[src/rtl/ssram_port_arbiter_if.sv]
// Signal bundle between the SSRAM port arbiter and its requesters/SRAM.
// slave = arbiter side, master = environment side; b_starve_cnt exists only with B_STARVE_CNT_EN.
interface ssram_port_arbiter_if #(
    parameter int unsigned AW = 12
`ifdef B_STARVE_CNT_EN
    , parameter int unsigned CW = 8
`endif
);
    logic [AW-1:0] a_addr;
    logic          a_en;
    logic [3:0]    a_enb;
    logic [3:0]    a_wb;
    logic          a_we;
    logic [31:0]   a_din;
    logic [31:0]   a_dout;
    logic          b_valid;
    logic          b_ready;
    logic [AW-1:0] b_addr;
    logic          b_we;
    logic [3:0]    b_wb;
    logic [31:0]   b_din;
    logic          b_rvalid;
    logic [31:0]   b_rdata;
    logic [AW-1:0] sram_addr;
    logic          sram_en;
    logic [3:0]    sram_enb;
    logic [3:0]    sram_wb;
    logic          sram_we;
    logic [31:0]   sram_din;
    logic [31:0]   sram_dout;
`ifdef B_STARVE_CNT_EN
    logic [CW-1:0] b_starve_cnt;
`endif

    modport slave (
`ifdef B_STARVE_CNT_EN
        output b_starve_cnt,
`endif
        input  a_addr, a_en, a_enb, a_wb, a_we, a_din,
        output a_dout,
        input  b_valid, b_addr, b_we, b_wb, b_din,
        output b_ready, b_rvalid, b_rdata,
        output sram_addr, sram_en, sram_enb, sram_wb, sram_we, sram_din,
        input  sram_dout
    );

    modport master (
`ifdef B_STARVE_CNT_EN
        input  b_starve_cnt,
`endif
        output a_addr, a_en, a_enb, a_wb, a_we, a_din,
        input  a_dout,
        output b_valid, b_addr, b_we, b_wb, b_din,
        input  b_ready, b_rvalid, b_rdata,
        input  sram_addr, sram_en, sram_enb, sram_wb, sram_we, sram_din,
        output sram_dout
    );
endinterface

[src/rtl/ssram_port_arbiter.sv]
// Shares one single-port SSRAM between port A (bridge, absolute priority) and a buffered valid/ready port B.
// Optional macro B_STARVE_CNT_EN adds a saturating port-B wait-cycle counter (b_starve_cnt).
module ssram_port_arbiter #(
    parameter int unsigned AW = 12
`ifdef B_STARVE_CNT_EN
    , parameter int unsigned CW = 8
`endif
) (
    input logic                 HCLK,
    input logic                 HRESETn,
    ssram_port_arbiter_if.slave bus
);
    logic          pend_q, pend_d;
    logic [AW-1:0] addr_q, addr_d;
    logic          we_q, we_d;
    logic [3:0]    wb_q, wb_d;
    logic [31:0]   din_q, din_d;
    logic          rd_b_q, rd_b_d;
    logic          issue_b;
    logic          accept;

    // B only uses cycles A leaves idle, so A's read data is never clobbered.
    assign issue_b     = pend_q & ~bus.a_en;
    assign bus.b_ready = ~pend_q | issue_b;
    assign accept      = bus.b_valid & bus.b_ready;

    assign bus.a_dout   = bus.sram_dout;
    assign bus.b_rdata  = bus.sram_dout;
    assign bus.b_rvalid = rd_b_q;

    always_comb begin
        pend_d = pend_q;
        addr_d = addr_q;
        we_d   = we_q;
        wb_d   = wb_q;
        din_d  = din_q;
        if (accept) begin
            pend_d = 1'b1;
            addr_d = bus.b_addr;
            we_d   = bus.b_we;
            wb_d   = bus.b_wb;
            din_d  = bus.b_din;
        end else if (issue_b) begin
            pend_d = 1'b0;
        end
        rd_b_d = issue_b & ~we_q;
    end

    always_comb begin
        bus.sram_addr = '0;
        bus.sram_en   = 1'b0;
        bus.sram_enb  = '0;
        bus.sram_wb   = '0;
        bus.sram_we   = 1'b0;
        bus.sram_din  = '0;
        if (bus.a_en) begin
            bus.sram_addr = bus.a_addr;
            bus.sram_en   = 1'b1;
            bus.sram_enb  = bus.a_enb;
            bus.sram_wb   = bus.a_wb;
            bus.sram_we   = bus.a_we;
            bus.sram_din  = bus.a_din;
        end else if (issue_b) begin
            bus.sram_addr = addr_q;
            bus.sram_en   = 1'b1;
            bus.sram_enb  = wb_q;
            bus.sram_wb   = we_q ? wb_q : 4'b0000;
            bus.sram_we   = we_q;
            bus.sram_din  = din_q;
        end
    end

    always_ff @(posedge HCLK or negedge HRESETn) begin
        if (!HRESETn) begin
            pend_q <= 1'b0;
            addr_q <= '0;
            we_q   <= 1'b0;
            wb_q   <= '0;
            din_q  <= '0;
            rd_b_q <= 1'b0;
        end else begin
            pend_q <= pend_d;
            addr_q <= addr_d;
            we_q   <= we_d;
            wb_q   <= wb_d;
            din_q  <= din_d;
            rd_b_q <= rd_b_d;
        end
    end

`ifdef B_STARVE_CNT_EN
    logic [CW-1:0] starve_q, starve_d;

    always_comb begin
        starve_d = starve_q;
        if (issue_b)
            starve_d = '0;
        else if (pend_q && bus.a_en && !(&starve_q))
            starve_d = starve_q + 1'b1;
    end

    always_ff @(posedge HCLK or negedge HRESETn) begin
        if (!HRESETn)
            starve_q <= '0;
        else
            starve_q <= starve_d;
    end

    assign bus.b_starve_cnt = starve_q;
`endif
endmodule

[src/flat_wrapper.sv]
// flat-port wrapper written by rule: the top's interface ports become plain ports
module ssram_port_arbiter_flat 
#(
    parameter int unsigned AW = 12

)
  (HCLK, HRESETn, bus_a_addr, bus_a_en, bus_a_enb, bus_a_wb, bus_a_we, bus_a_din, bus_a_dout, bus_b_valid, bus_b_addr, bus_b_we, bus_b_wb, bus_b_din, bus_b_ready, bus_b_rvalid, bus_b_rdata, bus_sram_addr, bus_sram_en, bus_sram_enb, bus_sram_wb, bus_sram_we, bus_sram_din, bus_sram_dout);
  ssram_port_arbiter_if #(.AW(AW)) bus_i ();
  input logic HCLK;
  input logic HRESETn;
  input wire logic [$bits(bus_i.a_addr)-1:0] bus_a_addr;
  input wire logic [$bits(bus_i.a_en)-1:0] bus_a_en;
  input wire logic [$bits(bus_i.a_enb)-1:0] bus_a_enb;
  input wire logic [$bits(bus_i.a_wb)-1:0] bus_a_wb;
  input wire logic [$bits(bus_i.a_we)-1:0] bus_a_we;
  input wire logic [$bits(bus_i.a_din)-1:0] bus_a_din;
  output wire logic [$bits(bus_i.a_dout)-1:0] bus_a_dout;
  input wire logic [$bits(bus_i.b_valid)-1:0] bus_b_valid;
  input wire logic [$bits(bus_i.b_addr)-1:0] bus_b_addr;
  input wire logic [$bits(bus_i.b_we)-1:0] bus_b_we;
  input wire logic [$bits(bus_i.b_wb)-1:0] bus_b_wb;
  input wire logic [$bits(bus_i.b_din)-1:0] bus_b_din;
  output wire logic [$bits(bus_i.b_ready)-1:0] bus_b_ready;
  output wire logic [$bits(bus_i.b_rvalid)-1:0] bus_b_rvalid;
  output wire logic [$bits(bus_i.b_rdata)-1:0] bus_b_rdata;
  output wire logic [$bits(bus_i.sram_addr)-1:0] bus_sram_addr;
  output wire logic [$bits(bus_i.sram_en)-1:0] bus_sram_en;
  output wire logic [$bits(bus_i.sram_enb)-1:0] bus_sram_enb;
  output wire logic [$bits(bus_i.sram_wb)-1:0] bus_sram_wb;
  output wire logic [$bits(bus_i.sram_we)-1:0] bus_sram_we;
  output wire logic [$bits(bus_i.sram_din)-1:0] bus_sram_din;
  input wire logic [$bits(bus_i.sram_dout)-1:0] bus_sram_dout;
  assign bus_i.a_addr = bus_a_addr;
  assign bus_i.a_en = bus_a_en;
  assign bus_i.a_enb = bus_a_enb;
  assign bus_i.a_wb = bus_a_wb;
  assign bus_i.a_we = bus_a_we;
  assign bus_i.a_din = bus_a_din;
  assign bus_a_dout = bus_i.a_dout;
  assign bus_i.b_valid = bus_b_valid;
  assign bus_i.b_addr = bus_b_addr;
  assign bus_i.b_we = bus_b_we;
  assign bus_i.b_wb = bus_b_wb;
  assign bus_i.b_din = bus_b_din;
  assign bus_b_ready = bus_i.b_ready;
  assign bus_b_rvalid = bus_i.b_rvalid;
  assign bus_b_rdata = bus_i.b_rdata;
  assign bus_sram_addr = bus_i.sram_addr;
  assign bus_sram_en = bus_i.sram_en;
  assign bus_sram_enb = bus_i.sram_enb;
  assign bus_sram_wb = bus_i.sram_wb;
  assign bus_sram_we = bus_i.sram_we;
  assign bus_sram_din = bus_i.sram_din;
  assign bus_i.sram_dout = bus_sram_dout;
  ssram_port_arbiter #(.AW(AW)) u_core (.HCLK(HCLK), .HRESETn(HRESETn), .bus(bus_i));
endmodule
[config.mk]
export PLATFORM = ihp-sg13g2
export DESIGN_NAME = ssram_port_arbiter_flat
export DESIGN_NICKNAME = d
export VERILOG_FILES = /design/src/rtl/ssram_port_arbiter_if.sv /design/src/rtl/ssram_port_arbiter.sv /design/src/flat_wrapper.sv
export SDC_FILE = /design/constraint.sdc
export NUM_CORES = 1
export LEC_CHECK = 0
export BUFFER_PORTS_ARGS = -buffer_cell sg13g2_buf_2
export CORE_UTILIZATION = 40
export CTS_CLUSTER_SIZE = 6
export DETAILED_ROUTE_END_ITERATION = 8
export GPL_TIMING_DRIVEN = 0
export PLACE_DENSITY = 0.87
export SETUP_SLACK_MARGIN = 0.5
export SYNTH_ARGS = -nofsm -noshare
export SYNTH_HDL_FRONTEND = slang
export SYNTH_SLANG_ARGS = --single-unit
[constraint.sdc]
create_clock -name HCLK -period 1.2 [get_ports HCLK]
set_input_delay 0.24 -clock HCLK [delete_from_list [all_inputs] [get_ports HCLK]]
set_output_delay 0.24 -clock HCLK [all_outputs]
set_load 0.005 [all_outputs]
== Word level (Yosys, flattened, before mapping) ==
Cells that the tools add are included.
Widths: inputs -> output; s select.

* Flip-flop bits (word level): 51
* Latch bits: 0
* RAM bits: 0
* Bits in read-only memories: 0
* Input port bits: 138
* Output and inout port bits: 120
* Logic and storage cells: 29
* Memories kept: 0

* $add $sub $neg: 0
* $mul: 0
* Div/mod/pow operators: 0
* Order comparisons: 0
* Equal/unequal tests: 0
* Shift operators: 0
* Muxes and demuxes: 15
* Bitwise logic cells: 7
* Reductions and logical operators: 1

{| class="wikitable"
|+ Operators by type and width
! kind !! number
|-
| $mux 32 || 2
|-
| $mux 12 || 2
|-
| $mux 4 || 5
|-
| $mux 1 || 6
|-
| $and 1x1->1 || 3
|-
| $not 1->1 || 3
|-
| $reduce_bool 2->1 || 1
|-
| $or 1x1->1 || 1
|}

== Depth between registers and ports, before layout ==
Gate-level depths: netlist of run 1.

* Depth in word-level cells: 5
* Gate-level depth with buffers: 6
* Depth with buffers taken out: 3

== Least setup slack after synthesis of run 1 ==
OpenSTA, ideal clock, no wires.

* Kind: input port to output port
* From: input port bus_a_en
* To: output port bus_sram_addr[10]
* Data arrival time: 0.694 ns
* Path slack: 0.266 ns
* Stages: 4
* Path buffers: 3
* Path through: buf_2 > buf_1 > buf_2 > o21ai_1

* Word-level cells in the longest chain between the ends: 4

{| class="wikitable"
|+ Ends and longest elaborated chain
! item !! line !! source
|-
| start: declaration || flat_wrapper.sv:12 || <nowiki>input wire logic [$bits(bus_i.a_en)-1:0] bus_a_en;</nowiki>
|-
| $not 1->1 || ssram_port_arbiter.sv:23 || <nowiki>assign issue_b = pend_q & ~bus.a_en;</nowiki>
|-
| $and 1x1->1 || ssram_port_arbiter.sv:23 ||
|-
| $mux 12 || ssram_port_arbiter.sv:63 || <nowiki>end else if (issue_b) begin</nowiki>
|-
| $mux 12 (*) || ssram_port_arbiter.sv:56 || <nowiki>if (bus.a_en) begin</nowiki>
|-
| end: declaration || flat_wrapper.sv:26 || <nowiki>output wire logic [$bits(bus_i.sram_addr)-1:0] bus_sram_addr;</nowiki>
|}

Mark *: on every way between the ends. The rest lies on a longest branch, timed or not.

== Worst setup path after layout of run 1 ==
* From: register u_core.pend_q
* To: output port bus_sram_din[7]

* Word-level cells in the longest chain between the ends: 3

{| class="wikitable"
|+ Ends and longest elaborated chain
! item !! line !! source
|-
| start: declaration || ssram_port_arbiter.sv:13 || <nowiki>logic pend_q, pend_d;</nowiki>
|-
| start signal: assignment || ssram_port_arbiter.sv:82 || <nowiki>pend_q <= pend_d;</nowiki>
|-
| $and 1x1->1 || ssram_port_arbiter.sv:23 ||
|-
| $mux 32 || ssram_port_arbiter.sv:63 ||
|-
| $mux 32 || ssram_port_arbiter.sv:56 ||
|-
| end: declaration || flat_wrapper.sv:31 || <nowiki>output wire logic [$bits(bus_i.sram_din)-1:0] bus_sram_din;</nowiki>
|}

Every way passes these cells.

==> results.cfg, run 1 <==
[worst_hold_path]
worstHoldPathCells = 2
hold_class = input port to register
hp-start = bus_b_valid

[critical_path]
setup.worst_path.start_class = register
regToRegStartpoint = u_core.pend_q
startpoint = u_core.pend_q
critical_path_class = register to output port
cp_cell_sequence = buf_8 > buf_16 > buf_16 > buf_16 > nand2_2 > o21ai_1 > buf_2
worst_path_max_delay_cell = sg13g2_dfrbpq_2
crit_family = buffers and inverters
timing.critical_path.slowest_cell_delay_ps = 200
worstPathArrival_ps = 980
cp_num_cells = 7
cp.required_ps = 960
cp-end-kind = output port
crit_top_cell = sg13g2_buf_16
critical_path_fanout_max = 8
reg2regPathDepth = 10
path_buf_inv = 5

[floorplanning]
ios = 258
floorplan.die.width_um = 150.6
placement_rows = 30
start_util = 0.4092
coreArea_um2 = 13060
floorplan.die_area_um2 = 22680
fp.dieH_um = 150.6
tapcell.inserted = 0

[grt]
grt_pass1_wl_um = 24990
grt_start_max_net_pins = 11
first_global_vias = 3339
antenna_violations_before_repair = 0
grt_usage = 0.09964
globalRouteOverflowTotal = 0

[route]
wirelength_um = 17830
dr.first_iter.drc_count = 144
drcViolationCount = 0
wl_per_cell_um = 27.98
drt-pass1-iter-count = 4
post_drt_via_cell_ratio = 4.991
antenna_left = 0
detailroute.via_count = 3179

[cts]
cts_buffer_depth = 2
clk-insertion-delay-late_ps = 230
tritoncts_clock_tree = built
clk_pin_slew_ps = 50
clock_sink_count = 51
h-tree-depth = 3
number_of_buffers_created_by_cts = 9
cts.hold.buffers_added = 0
clk_root_buffer_cell = sg13g2_buf_4

[sta]
timing_max_transition_violations_final = 0
final.setup.worst_slack_ps = -16.37
slew_headroom = 0.9047
drv_fanout = 0
grt_setup_unrepaired = true
layout_worst_path_cycle_share = 1.014
setup_viol_count_final = 6
final.min_clock_period_ps = 1216
clock.fmax_mhz = 822.1
whs_ps = 177.9
final_hold_viol_count = 0
finalClockSkew_ps = 5.988
tightestPinTransition_ps = 239.0

[logic_synthesis]
synthDominantCellAreaShare = 0.4674
synth_comb_area_leader = multiplexers
synth_xor_area_frac = 0
compound_gate_fraction_of_synth_area = 0.09095
post_synth_instance_area_um2 = 5345
yosys.area_share.simple = 0.1439
postSynth.topFlopCell = sg13g2_dfrbpq_1
ys_seq_area_frac = 0.4674
synthTopCellsByArea = sg13g2_dfrbpq_1 47%, sg13g2_mux2_1 17%, sg13g2_nand2_1 13%
postSynthRegisterBits = 51
synth.distinct_cells = 15
mappedNetlistNets = 484
synthMuxAreaShare = 0.1663
synth_area_leader_cell = sg13g2_dfrbpq_1
synth_most_common_cell = sg13g2_nand2_1
synthesized_area_divided_by_synthesized_cell_count_um2 = 15.45
synthCells = 346
synth_commonest_cells = 93 x sg13g2_nand2_1, 71 x sg13g2_buf_1, 51 x sg13g2_dfrbpq_1
yosysWarnings = 1

[power_and_ir_drop]
internal_power_w = 0.003574
p_comb_frac = 0.259
power.net_switching_w = 0.0009203
power_density_nw_per_um2 = 491.0
power_switching_share = 0.2048
clkPwrFrac = 0.152
static-leakage-power_nw = 343.4
total_power_w = 0.004495
seq_power_share = 0.589
peakVddDrop_mv = 6.081

[run_status]
violations_in_the_final_reports = negative setup slack
run_status = complete, but fails checks

[finish]
finalCoreUtilization = 0.7007
multi_input_logic_area_um2 = 2243
final_nets = 772
sequential_cell_area_um2 = 2500
drive_gt1_frac = 0.5008
insertedDiodeCount = 0
areaGrowthSynthToFinish_pct = 71.25
fillerInstances = 590

[place]
io_buffers = 224
place_worst_setup_slack_ps = -281.0
detailedPlacementHpwl_um = 15070
place_congestion = 0.5942

[flow_run]
drv_cap = 0
-- logic make-up (layout without fill, tap and decap cells) --
logic type / Yosys count / in the layout
AND/OR/NAND/NOR: 103 / 103
AO/OA/AOI/OAI: 53 / 53
buffers and inverters: 90 / 381
flip-flops: 51 / 51
multiplexers: 49 / 49
-- registers in the layout, indices dropped and copies added, names as in the netlist --
register,count
u_core.addr_q,12
u_core.bus.b_rvalid,1
u_core.din_q,32
u_core.pend_q,1
u_core.wb_q,4
u_core.we_q,1
-- routing by layer --
metal	routed length, µm	vias up	share of wire	track usage
Metal5	1	-	0.000056	0
Metal4	295	2	0.017	0.001223
Metal3	8276	51	0.46	0.1592
Metal2	9251	1428	0.52	0.2481
Metal1	-	1698	-	-
-- per-stage QoR --
step           TNS, ps  cells  instance area (µm²)
2_1_floorplan        0    346                 5512
3_3_place_gp         0    570                 7544
3_5_place_dp     -9638    600                 7762
4_1_cts         -111.1    632                 9034
5_1_grt          -2370    637                 9154
6_report        -42.26    637                 9154
-- final timing paths --
path | to | slack (ps)
min in group asynchronous | u_core.we_q | 450
hold reg to reg | u_core.wb_q[0] | 320
setup / recovery | bus_sram_din[7] | -20
hold / removal | u_core.pend_q | 180
max in group asynchronous | u_core.addr_q[0] | 560
setup reg to reg | u_core.din_q[6] | 130
-- layout by cell type, fill, tap and decap left out, drive strengths merged --
cell type	count
or2	1
nand3	1
nand2	95
nand2b	4
inv	9
a22oi	3
buf	372
nor3	1
nor2b	1
dfrbpq	51
mux2	49
o21ai	50
-- layout make-up --
type,instances,share of cell area
Clock buffer,9,0.01427
Timing Repair Buffer,277,0.3469
Multi-Input combinational cell,205,0.2450
Clock inverter,5,0.002973
Inverter,4,0.002973
Buffer,86,0.1148
Sequential cell,51,0.2731
-- timing repair --
| action | in CTS | in global routing |
|---|---|---|
| setup buffers | 18 | 4 |
| setup endpoints to repair | 130 | 109 |
| gates resized for setup | 106 | 15 |
| pin swaps | 16 | 30 |
-- power by group through the flow --
| stage | Clock, W | Sequential (W) | Combinational, W |
|---|---|---|---|
| final | 0.000683 | 0.00265 | 0.00116 |
| after global routing | 0.000770 | 0.00266 | 0.00125 |
| after CTS | 0.000700 | 0.00264 | 0.00115 |
| after detailed placement | 0 | 0.00266 | 0.000909 |
| after global placement | 0 | 0.00265 | 0.000846 |
| after floorplan | 0 | 0.00263 | 0.000450 |
Power figures use the tool's default switching activity.
==> inputs of run 2 (changes only) <==
CORE_MARGIN = 24   (was unset)
==> run 2 against run 1 <==
Compared with the run above:
- the flow still finishes with violations (negative setup slack)
- sequential power is essentially flat
- utilization grew 0.78 points
- critical path depth is the same
- hold slack lost 5.6 ps
- die area grew 18%
- clock skew is essentially flat
- highest routed layer is now Metal4
==> results.cfg, run 2 (synthesized netlist as in run 1, its figures left out) <==
[finish]
final_cell_area_um2 = 8947
finalCoreUtilization = 0.7085
max_flop_register = u_core.din_q
top_regs = u_core.din_q x32, u_core.addr_q x12, u_core.wb_q x4
drive_gt1_frac = 0.5143
most-common-layout-cells = 236 x sg13g2_buf_2, 75 x sg13g2_buf_1, 63 x sg13g2_nand2_1
fillerInstances = 562
insertedDiodeCount = 0
final_nets = 763
areaGrowthSynthToFinish_pct = 67.38
flip_flop_count_of_the_largest_register_after_layout = 32
leading_cell_type_in_the_layout_fill_and_taps_excluded = sg13g2_buf_2

[cts]
h-tree-depth = 3
clk_root_buffer_cell = sg13g2_buf_4
clk-insertion-delay-late_ps = 240
cts.hold.buffers_added = 0
number_of_buffers_created_by_cts = 9
tritoncts_clock_tree = built
clock_sink_count = 51
cts_buffer_depth = 2
clk_pin_slew_ps = 50

[critical_path]
crit_family = buffers and inverters
r2r-end = u_core.din_q[7]
setup.reg_to_reg.worst_slack_ps = 160
cp.required_ps = 960
setup.worst_path.start_class = register
timing.critical_path.slowest_cell_delay_ps = 200
critical_path_class = register to output port
path_buf_inv = 5
worstPathArrival_ps = 1000
crit_top_cell = sg13g2_buf_16
worst_path_max_delay_cell = sg13g2_dfrbpq_2
cp_cell_sequence = buf_8 > buf_16 > buf_16 > buf_16 > nand2_1 > o21ai_1 > buf_2
critical_path_fanout_max = 8
startpoint = u_core.pend_q
reg2regPathDepth = 9
cp-end-kind = output port
regToRegStartpoint = u_core.pend_q

[run_status]
violations_in_the_final_reports = negative setup slack
run_status = complete, but fails checks

[grt]
metal2_track_usage_gr = 0.2207
grtUsagemetal4 = 0
grt_start_max_net_pins = 9
grt_usage = 0.09368
globalRoute.busiestLayer = Metal2
first_global_vias = 3388
grt_pass1_wl_um = 26910
antenna_violations_before_repair = 0
globalRouteOverflowTotal = 0
metal3_usage = 0.1600

[worst_hold_path]
worstHoldPathCells = 2
hold_path_end = u_core.pend_q
hp-start = bus_b_valid
hold_class = input port to register

[sta]
finalClockSkew_ps = 6.196
tightestPinTransition_ps = 227.4
timing_max_transition_violations_final = 0
final.min_clock_period_ps = 1241
grt_setup_unrepaired = true
clock.fmax_mhz = 805.6
totalNegativeSetupSlack_ps = -314.6
setup_viol_count_final = 25
final.setup.worst_slack_ps = -41.30
slew_headroom = 0.9093
layout_worst_path_cycle_share = 1.034
final_hold_viol_count = 0
drv_fanout = 0

[power_and_ir_drop]
internal_power_w = 0.003542
power.net_switching_w = 0.0009186
seq_power_share = 0.593
static-leakage-power_nw = 328.7
total_power_w = 0.004461
peakVddDrop_mv = 17.14
power_switching_share = 0.2059
p_comb_frac = 0.255
clkPwrFrac = 0.151
power_density_nw_per_um2 = 498.6

[route]
post_drt_via_cell_ratio = 5.086
metal2_length_um = 9530
routed-wl-metal4_um = 288
drt-pass1-iter-count = 4
wl_per_cell_um = 30.81
antenna_left = 0
drcViolationCount = 0
dr.first_iter.drc_count = 118
route.metal3.wl_um = 9527
wirelength_um = 19350
detailroute.via_count = 3194

[floorplanning]
floorplan.die.width_um = 163.6
coreArea_um2 = 12630
ios = 258
placement_rows = 29
start_util = 0.4233
floorplan.die_area_um2 = 26770
tapcell.inserted = 0
fp.dieH_um = 163.6

[place]
place_congestion = 0.6916
detailedPlacementHpwl_um = 16440
io_buffers = 224
place_worst_setup_slack_ps = -300.2
detailed_place.area_um2 = 7762

[flow_run]
drv_cap = 0
## run 2: cell types whose count changed in the layout (fill, tap and decap cells not counted), sizes merged
cell / previous run / this run
buf: 372 / 363
## run 2: power groups by stage
stage | clock (W) | sequential, W | combinational [W]
5_1_grt | 0.000752 | 0.00266 | 0.00123
3_3_place_gp | 0 | 0.00265 | 0.000860
2_1_floorplan | 0 | 0.00263 | 0.000450
3_5_place_dp | 0 | 0.00265 | 0.000917
6_report | 0.000676 | 0.00265 | 0.00114
4_1_cts | 0.000687 | 0.00264 | 0.00110
## run 2: timing repair
item,CTS,global route
gates cloned,0,0
pin swaps,19,33
endpoints found under the setup margin,134,105
setup buffers,10,4
resized for setup,100,25
## run 2: layout make-up
type | instances | area [µm²] | area share
flip-flops and latches | 51 | 2500 | 0.2795
clock inverters | 5 | 27.22 | 0.003042
repair buffers | 268 | 2954 | 0.3302
multi-input cells | 205 | 2257 | 0.2523
plain buffers | 86 | 1051 | 0.1174
inverters | 4 | 27.22 | 0.003042
clock buffers | 9 | 130.6 | 0.01460
## run 2: worst reg2reg max path: stages, from the launching register on
cell,delay (ps)
sg13g2_dfrbpq_2,200
sg13g2_buf_1,70
sg13g2_buf_1,70
sg13g2_nand2_2,40
sg13g2_nand2_2,90
sg13g2_buf_8,100
sg13g2_buf_16,80
sg13g2_buf_16,70
sg13g2_buf_16,70
sg13g2_mux2_1,130
## run 2: worst max path at each step
| stage | endpoint | slack (ps) | cells past startpoint |
|---|---|---|---|
| after global routing | bus_sram_din[24] | -130 | 7 |
| final | bus_sram_din[24] | -40 | 7 |
| after CTS | bus_sram_din[9] | -40 | 7 |
| after detailed placement | bus_sram_din[22] | -300 | 8 |
| after floorplan | u_core.din_q[10] | 350 | 6 |
| after global placement | u_core.wb_q[2] | 100 | 1 |
## run 2: routing by layer
| metal | vias up | share of wire |
|---|---|---|
| Metal3 | 68 | 0.49 |
| Metal4 | 0 | 0.015 |
| Metal5 | - | 0 |
| Metal1 | 1676 | - |
| Metal2 | 1450 | 0.49 |
## run 2: stage by stage
step | hold slack [ps] | cells
6_report | 172.4 | 628
5_1_grt | 145.1 | 628
4_1_cts | 160.0 | 624
3_5_place_dp | 299.6 | 600
3_3_place_gp | 301.7 | 570
2_1_floorplan | 261.2 | 346
